## config.mk

```make
export PLATFORM = ihp-sg13g2
export DESIGN_NAME = bin2bcd_seq
export DESIGN_NICKNAME = d
export VERILOG_FILES = /design/src/rtl/bin2bcd_pkg.sv /design/src/rtl/bcd_add3.sv /design/src/rtl/bin2bcd_seq.sv
export SDC_FILE = /design/constraint.sdc
export NUM_CORES = 1
export LEC_CHECK = 0
export BUFFER_PORTS_ARGS = -buffer_cell sg13g2_buf_2
export CAP_MARGIN = 30
export CORE_UTILIZATION = 57
export DETAILED_ROUTE_END_ITERATION = 16
export GPL_ROUTABILITY_DRIVEN = 0
export PLACE_DENSITY = 0.87
export SLEW_MARGIN = 15
export SYNTH_ARGS = -nofsm -noshare
export SYNTH_HDL_FRONTEND = slang
export SYNTH_HIERARCHICAL = 1
export SYNTH_SLANG_ARGS = --single-unit
```

## constraint.sdc

```tcl
create_clock -name clk -period 1 [get_ports clk]
set_input_delay 0 -clock clk [delete_from_list [all_inputs] [get_ports clk]]
set_output_delay 0 -clock clk [all_outputs]
set_load 0.005 [all_outputs]
```

## src/rtl/bin2bcd_pkg.sv

```systemverilog
// Shared types and constants for the sequential binary-to-BCD converter.
// Defaults describe the 7-bit / 3-digit configuration.
package bin2bcd_pkg;

  typedef enum logic [1:0] {
    IDLE  = 2'd0,
    SHIFT = 2'd1,
    DONE  = 2'd2
  } state_e;

  localparam int BIN_W_DEF  = 7;
  localparam int DIGITS_DEF = 3;
  localparam int BCD_W_DEF  = DIGITS_DEF * 4;

  // Counter must hold BIN_W itself, not just BIN_W-1.
  function automatic int cnt_width(input int bin_w);
    return $clog2(bin_w + 1);
  endfunction

  localparam int CNT_W_DEF = cnt_width(BIN_W_DEF);

endpackage

```

## src/rtl/bcd_add3.sv

```systemverilog
// Double-dabble nibble adjust: add 3 to a BCD digit that is 5 or more
// so the following left shift carries correctly into the next digit.
module bcd_add3 (
  input  logic [3:0] nib_i,
  output logic [3:0] nib_o
);

  assign nib_o = (nib_i >= 4'd5) ? nib_i + 4'd3 : nib_i;

endmodule

```

## src/rtl/bin2bcd_seq.sv

```systemverilog
// Sequential binary-to-BCD converter using shift-and-add-3, one iteration
// per clock; result is published on bcd together with a one-cycle done pulse.
module bin2bcd_seq
  import bin2bcd_pkg::*;
#(
  parameter int BIN_W  = BIN_W_DEF,
  parameter int DIGITS = DIGITS_DEF
) (
  input  logic                  clk,
  input  logic                  rst,
  input  logic                  start,
  input  logic [BIN_W-1:0]      bin,
  output logic                  busy,
  output logic                  done,
  output logic [DIGITS*4-1:0]   bcd
);

  localparam int BCD_W = DIGITS * 4;
  localparam int CNT_W = cnt_width(BIN_W);

  state_e             state_q, state_d;
  logic [CNT_W-1:0]   cnt_q, cnt_d;
  logic [BIN_W-1:0]   shift_q, shift_d;
  logic [BCD_W-1:0]   scratch_q, scratch_d;
  logic [BCD_W-1:0]   bcd_q, bcd_d;
  logic               busy_q, busy_d;
  logic               done_q, done_d;

  logic [BCD_W-1:0]   adj;
  logic [BCD_W-1:0]   shifted;

  for (genvar g = 0; g < DIGITS; g++) begin : g_adj
    bcd_add3 u_add3 (
      .nib_i (scratch_q[g*4 +: 4]),
      .nib_o (adj[g*4 +: 4])
    );
  end

  // Adjusted digits shift left, pulling in the binary MSB.
  assign shifted = {adj[BCD_W-2:0], shift_q[BIN_W-1]};

  always_comb begin
    // NOTE: every variable gets a default first so no path can infer a latch.
    state_d   = state_q;
    cnt_d     = cnt_q;
    shift_d   = shift_q;
    scratch_d = scratch_q;
    bcd_d     = bcd_q;

    unique case (state_q)
      IDLE, DONE: begin
        if (start) begin
          shift_d   = bin;
          scratch_d = '0;
          cnt_d     = CNT_W'(BIN_W);
          state_d   = SHIFT;
        end else begin
          state_d   = IDLE;
        end
      end
      SHIFT: begin
        scratch_d = shifted;
        shift_d   = shift_q << 1;
        cnt_d     = cnt_q - CNT_W'(1);
        if (cnt_q == CNT_W'(1)) begin
          bcd_d   = shifted;
          state_d = DONE;
        end
      end
      default: state_d = IDLE;
    endcase

    busy_d = (state_d == SHIFT);
    done_d = (state_d == DONE);
  end

  // NOTE: sequential state uses non-blocking assignments so all registers
  // update together from values sampled before the edge.
  always_ff @(posedge clk) begin
    if (rst) begin
      state_q   <= IDLE;
      cnt_q     <= '0;
      shift_q   <= '0;
      scratch_q <= '0;
      bcd_q     <= '0;
      busy_q    <= 1'b0;
      done_q    <= 1'b0;
    end else begin
      state_q   <= state_d;
      cnt_q     <= cnt_d;
      shift_q   <= shift_d;
      scratch_q <= scratch_d;
      bcd_q     <= bcd_d;
      busy_q    <= busy_d;
      done_q    <= done_d;
    end
  end

  assign busy = busy_q;
  assign done = done_q;
  assign bcd  = bcd_q;

endmodule
```

==> results of run 1 <==
[per-stage QoR]
stage,instance area [sq um],setup WS [ns]
3_3_place_gp,3734,0.08229
4_1_cts,3919,0.02356
3_5_place_dp,3734,0.03593
2_1_floorplan,3495,0.1204
5_1_grt,3963,-0.05446
6_report,3963,0.007562
[what timing repair did]
action                                  4_1_cts  5_1_grt
resized for setup                             0        5
setup buffers                                 0        4
hold buffers                                  2        0
endpoints found under the setup margin        0       16
endpoints found under the hold margin         5        0
[registers in the layout, indices dropped and copies added, names as in the netlist]
register   flops
state_q        2
scratch_q     12
shift_q        7
bcd           12
cnt_q          3
[how the worst max path moves through the flow]
stage               startpoint  endpoint  slack, ns  cells past startpoint
floorplan           state_q[1]    bcd[2]       0.12                      5
global placement    state_q[0]  cnt_q[1]       0.08                      5
detailed placement    cnt_q[1]    bcd[1]       0.04                      5
CTS                   cnt_q[1]    bcd[1]       0.02                      5
global route        state_q[1]    bcd[6]      -0.05                      5
finish              state_q[1]    bcd[1]      0.008                      5
[cells in the final DEF, fill, tap and decap left out, types with 4 or more instances in the layout]
master,instances
tiehi,36
nand2_1,10
nor2_1,35
nor3_1,8
mux2_1,10
o21ai_1,16
a22oi_1,16
buf_4,10
inv_1,21
nor2b_1,7
buf_2,27
a21o_1,4
buf_1,14
dfrbpq_1,33
[where the power goes]
part / total [mW] / switching (mW) / internal (mW)
clock: 0.676 / 0.335 / 0.341
sequential: 2.03 / 0.0236 / 2.01
combinational: 0.224 / 0.129 / 0.0955
[final cells by class]
class | instances | area (sq um) | share of cell area [%]
flip-flops and latches | 36 | 1769 | 44.64
multi-input cells | 128 | 1294 | 32.65
repair buffers | 44 | 393.7 | 9.936
inverters | 17 | 92.53 | 2.335
tie cells | 36 | 261.3 | 6.593
clock buffers | 9 | 130.6 | 3.297
clock inverters | 4 | 21.77 | 0.5495
[metal layers]
metal | vias to the layer above | global-route usage (%) | routed length, microns
Metal5 | - | 0 | 0
Metal4 | 0 | 0 | 106
Metal2 | 654 | 19.60 | 3340
Metal3 | 20 | 9.428 | 2258
Metal1 | 791 | - | -
[critical path: cells and delay by family (launching register included)]
| kind | cells | cell delay (ns) |
|---|---|---|
| simple gates | 3 | 0.44 |
| compound gates | 1 | 0.05 |
| flops | 1 | 0.19 |
| buf+inv | 1 | 0.19 |
==> flow_summary.toml, run 1 <==
[run_status]
status = "complete, no violations"

[floorplan]
ios = 24
start_util_pct = 60.26
fp-row-count = 19
dieArea_sq_um = 12190
n_tap_cell = 0
coreArea_sq_um = 5378
fp.dieH_microns = 110.4
die-width_microns = 110.4

[sta]
finClkSkew_ns = 0.005534
max_freq_mhz = 1008
drv_fanout = 0
grt_setup_unrepaired = "true"
hold_violations = 0
fin_crit_ns = 0.9924
setup_viol = 0
fin_tns_setup_ns = 0
worst_slew_pin_slew_ns = 0.2156
relSlewSlack_pct = 91.40
finalMaxSlewViolations = 0
fin_crit_sh_pct = 99.24
fin_hold_ws_ns = 0.07114

[critical_path]
cp-start-kind = "flip-flop"
arrival_ns = 1.08
reg2reg_from = "state_q[1]"
crit_required_ns = 1.09
reg2reg_slack_ns = 0.008
critPathMaxFanout = 8
cp_cell_sequence = "nand2b_2 > nor4_2 > buf_4 > nand2_1 > o21ai_1"
cpMaxStageDelayCell = "nor4_2"
end_kind = "flip-flop"
worst_path_largest_cell_delay_ns = 0.24
rr_endpoint = "bcd[1]"
rr_worst_depth = 5
worstSetupPathType = "reg2reg"

[drt]
drt_iter0_markers = 81
drc = 0
firstDrtPassIters = 4
dr_total_vias = 1465
ant_nets = 0
vias_per_cell = 5.347
drt-total-wl_microns = 5705
routedWlPerCell_microns = 20.82

[logic_synthesis]
yosysWarnings = 6
syn_area_sq_um = 3241
netlist_instances = 191
post_synth.cell_area_avg_sq_um = 16.97

[min_path]
min-delay-start = "bin[4]"
hold_depth = 4
whs_endpoint = "shift_q[4]"
hold_class = "in2reg"

[final_layout]
final_cells = 274
syn_to_final_growth_pct = 22.28
drive_above_1_share_pct = 18.61
fillers = 248
n_antenna_cell = 0
nets = 282
final_util_pct = 73.68

[grt]
track_usage_pct = 6.914
grt_pass1_wl_microns = 9151
grt_max_degree = 9
grt.overflow.total = 0
antenna_found_initial = 0
grt_pass1_vias = 1465

[power]
totalPowerFinal_mw = 2.932
p_per_area_nw_per_um2 = 739.9
vdd_ir_drop_max_v = 0.004667
p_leak_nw = 108.6

[cts]
clk_pin_slew_ns = 0.04
clockBufferDepth = 2
h-tree-depth = 3
numCtsBuffers = 9
cts-root-buf = "buf_4"
cts_tree = "built"
clock_latency_ns = 0.22
clock_sinks = 36

[placement]
io_buffer_count = 23
dp_cells = 255
hpwl_microns = 4344

[flow_run]
cap_violations = 0
(Power assumes the default switching activity.)
==> run 2: changes to the inputs <==
- HOLD_SLACK_MARGIN: default -> 0.1
==> flow_summary.toml, run 2 (synthesis results as in run 1) <==
[grt]
grt.overflow.total = 0
track_usage_pct = 7.237
grt_pass1_wl_microns = 9590
grt_max_degree = 9
antenna_found_initial = 0
grt_pass1_vias = 1504

[sta]
drv_fanout = 0
grt_setup_unrepaired = "true"
fin_crit_ns = 0.9611
fin_crit_sh_pct = 96.11
max_freq_mhz = 1040
finalMaxSlewViolations = 0
fin_tns_setup_ns = 0
setup_viol = 0
relSlewSlack_pct = 91.81
worst_slew_pin_slew_ns = 0.2055
finClkSkew_ns = 0.005566
hold_violations = 0

[critical_path]
crit_required_ns = 1.09
arrival_ns = 1.05
worstSetupPathType = "reg2reg"
cp-start-kind = "flip-flop"
end_kind = "flip-flop"
critPathMaxFanout = 8

[drt]
routedWlPerCell_microns = 21.05
drt_iter0_markers = 105
vias_per_cell = 5.434
dr_total_vias = 1527
ant_nets = 0
drt-total-wl_microns = 5916
drc = 0
firstDrtPassIters = 4

[floorplan]
start_util_pct = 60.26
die-width_microns = 110.4
fp.dieH_microns = 110.4
dieArea_sq_um = 12190
fp-row-count = 19
coreArea_sq_um = 5378
ios = 24
n_tap_cell = 0

[cts]
h-tree-depth = 3
numCtsBuffers = 9
clockBufferDepth = 2
cts-root-buf = "buf_4"
clock_sinks = 36
clk_pin_slew_ns = 0.04
cts_tree = "built"
clock_latency_ns = 0.22

[final_layout]
nets = 289
final_cell_mix = "tiehi (36), nor2_1 (35), dfrbpq_1 (33), buf_2 (27), inv_1 (20)"
drive_above_1_share_pct = 18.51
fillers = 236
syn_to_final_growth_pct = 25.59
n_antenna_cell = 0
mostFrequentLayoutCell = "tiehi"

[power]
pwr-share-comb_pct = 8.2
clock_power_share_pct = 22.9
switching_share_pct = 16.75
p_leak_nw = 104.8
p_sw_mw = 0.4947
totalPowerFinal_mw = 2.953
p_per_area_nw_per_um2 = 725.6
seqPwrFrac_pct = 68.8
p_int_mw = 2.458
vdd_ir_drop_max_v = 0.004846

[min_path]
hold_class = "in2reg"

[run_status]
status = "complete, no violations"

[placement]
hpwl_microns = 4344
io_buffer_count = 23

[flow_run]
cap_violations = 0
==> run 2: path summary, 6_finish.rpt <==
| kind | startpoint | end | slack, ns | depth (start not counted) |
|---|---|---|---|---|
| worst min-delay path | start | state_q[0] | 0.21 | 5 |
| worst min register to register | bcd[8] | bcd[8] | 0.30 | 2 |
| worst max-delay path | state_q[1] | bcd[1] | 0.04 | 5 |
| worst max register to register | state_q[1] | bcd[1] | 0.04 | 5 |
==> run 2: worst max-delay path, stage by stage, from the launching register on <==
cell      delay (ns)
dfrbpq_2        0.19
nand2b_2        0.13
nor4_2          0.21
buf_4           0.18
nand2_1         0.07
o21ai_1         0.05
==> run 2: final cells by class <==
type	instances	area [sq um]	area share [%]
clock buffers	9	130.6	3.210
clock inverters	4	21.77	0.5350
inverters	17	94.35	2.318
multi-input cells	128	1294	31.79
flip-flops and latches	36	1769	43.47
tie cells	36	261.3	6.420
repair buffers	51	499.0	12.26
==> run 2: repair_timing <==
| action | in CTS | in global routing |
|---|---|---|
| hold buffers | 8 | 0 |
| hold endpoints to repair | 12 | 0 |
| setup endpoints to repair | 0 | 21 |
| gates resized for setup | 0 | 6 |
| setup buffers | 0 | 5 |
==> run 2: power groups by stage <==
stage	Combinational, mW	Sequential (mW)	Clock, mW
after floorplan	0.151	2.04	0
after global placement	0.200	2.05	0
after detailed placement	0.207	2.05	0
after CTS	0.227	2.03	0.692
after global routing	0.266	2.03	0.759
final	0.243	2.03	0.677
==> run 2: routing by layer <==
layer	track usage, %	wire length (microns)
Metal3	9.605	2294
Metal2	20.86	3407
Metal5	0	0
Metal4	0	213
==> run 2: per-stage QoR <==
step           instance area, sq um  hold WS [ns]  instances  worst slack (ns)  utilization [%]
2_1_floorplan                  3495        0.1284        226            0.1204                -
4_1_cts                        4017        0.1838        276           0.02356            74.70
3_3_place_gp                   3734        0.1783        255           0.08229            69.43
3_5_place_dp                   3734        0.1778        255           0.03593            69.43
5_1_grt                        4070        0.2216        281          -0.03617            75.67
6_report                       4070        0.2146        281           0.03886            75.67
==> run 3: changes to the inputs <==
- CORE_UTILIZATION: 57 -> 32
- PLACE_DENSITY: 0.87 -> 0.56
==> flow_summary.toml, run 3 (synthesis results as in run 1) <==
[run_status]
status = "complete, no violations"

[cts]
clk_pin_slew_ns = 0.04
cts-root-buf = "buf_4"
cts_tree = "built"
numCtsBuffers = 9
clockBufferDepth = 2
clock_sinks = 36
clock_latency_ns = 0.23
h-tree-depth = 3

[sta]
drv_fanout = 0
max_freq_mhz = 1065
grt_setup_unrepaired = "false"
setup_viol = 0
worst_slew_pin_slew_ns = 0.1864
hold_violations = 0
fin_hold_ws_ns = 0.1831
fin_tns_setup_ns = 0
relSlewSlack_pct = 92.56
fin_crit_sh_pct = 93.89
finalMaxSlewViolations = 0
fin_crit_ns = 0.9389
finClkSkew_ns = 0.004936
worst_slack_ns = 0.06108

[drt]
routedWlPerCell_microns = 19.06
firstDrtPassIters = 4
ant_nets = 0
vias_per_cell = 5.029
drt_iter0_markers = 89
drt-total-wl_microns = 5280
drc = 0
dr_total_vias = 1393

[final_layout]
nets = 285
syn_to_final_growth_pct = 25.03
final_util_pct = 41.09
design_area_sq_um = 4052
final_cell_mix = "dfrbpq_1 (36), tiehi (36), nor2_1 (34), buf_2 (29), inv_1 (21)"
drive_above_1_share_pct = 18.77
final_cells = 277
n_antenna_cell = 0
fillers = 637

[floorplan]
coreArea_sq_um = 9859
dieArea_sq_um = 18400
ios = 24
n_tap_cell = 0
fp.dieH_microns = 135.6
fp-row-count = 26
die-width_microns = 135.6
start_util_pct = 32.87

[placement]
hpwl_microns = 3911
placed_area_sq_um = 3750
dp_cells = 256
io_buffer_count = 23
dp_slack_ns = 0.07548

[critical_path]
worst_path_largest_cell_delay_ns = 0.21
cp_cell_sequence = "nor2b_1 > buf_2 > mux2_1 > nor2_1 > nor3_1"
end_kind = "flip-flop"
cpMaxStageDelayCell = "dfrbpq_1"
path_delay_family = "simple AND/OR/NAND/NOR gates"
worstSetupPathType = "reg2reg"
cp-start-kind = "flip-flop"
critPathBufInv = 1
critPathMaxFanout = 6
crit_required_ns = 1.11
arrival_ns = 1.05

[power]
pwr-share-comb_pct = 8.1
totalPowerFinal_mw = 2.946
p_sw_mw = 0.4870
clock_power_share_pct = 23.1
p_leak_nw = 376.2
p_per_area_nw_per_um2 = 727.1
seqPwrFrac_pct = 68.8
p_int_mw = 2.458
vdd_ir_drop_max_v = 0.004384
switching_share_pct = 16.53

[flow_run]
cap_violations = 0

[grt]
antenna_found_initial = 0
track_usage_pct = 4.326
grt.overflow.total = 0
grt_max_degree = 9
grt_pass1_vias = 1447
grt_pass1_wl_microns = 8596

[min_path]
hold_class = "in2reg"
[run 3: tightest hold or removal path, cell delays in order]
cell and delay [ns]:
buf_2 0.06, nor2b_1 0.10, buf_1 0.11, inv_1 0.06, a21oi_1 0.05
[run 3: power by group through the flow]
stage / logic (mW) / registers [mW] / clock network [mW]
after floorplan: 0.151 / 2.04 / 0
after global placement: 0.214 / 2.05 / 0
after CTS: 0.234 / 2.03 / 0.705
after global routing: 0.266 / 2.03 / 0.763
after detailed placement: 0.214 / 2.05 / 0
final: 0.238 / 2.03 / 0.681
[run 3: final cells by class]
type,instances,area [sq um],share of cell area (%)
Multi-Input combinational cell,128,1294,31.93
Clock inverter,4,21.77,0.5374
Sequential cell,36,1764,43.53
Tie cell,36,261.3,6.449
Clock buffer,9,130.6,3.224
Timing Repair Buffer,47,488.1,12.05
Inverter,17,92.53,2.284
[run 3: repair_timing]
item / in CTS / in global routing
endpoints found under the setup margin: 0 / 4
endpoints found under the hold margin: 12 / 0
gates resized for setup: 0 / 5
setup buffers: 0 / 0
hold buffers: 8 / 0
[run 3: metal layers]
metal / vias up / wire length (microns) / GRT usage (%)
Metal3: 8 / 2166 / 6.355
Metal5: - / 0 / 0
Metal2: 585 / 3088 / 11.56
Metal1: 800 / - / -
Metal4: 0 / 26 / 0
[run 3: path summary, 6_finish.rpt]
path	start	end	slack, ns	depth (start not counted)
max	state_q[0]	shift_q[3]	0.06	5
min	start	state_q[0]	0.18	5
max reg2reg	state_q[0]	shift_q[3]	0.06	5
min reg2reg	bcd[9]	bcd[9]	0.30	2
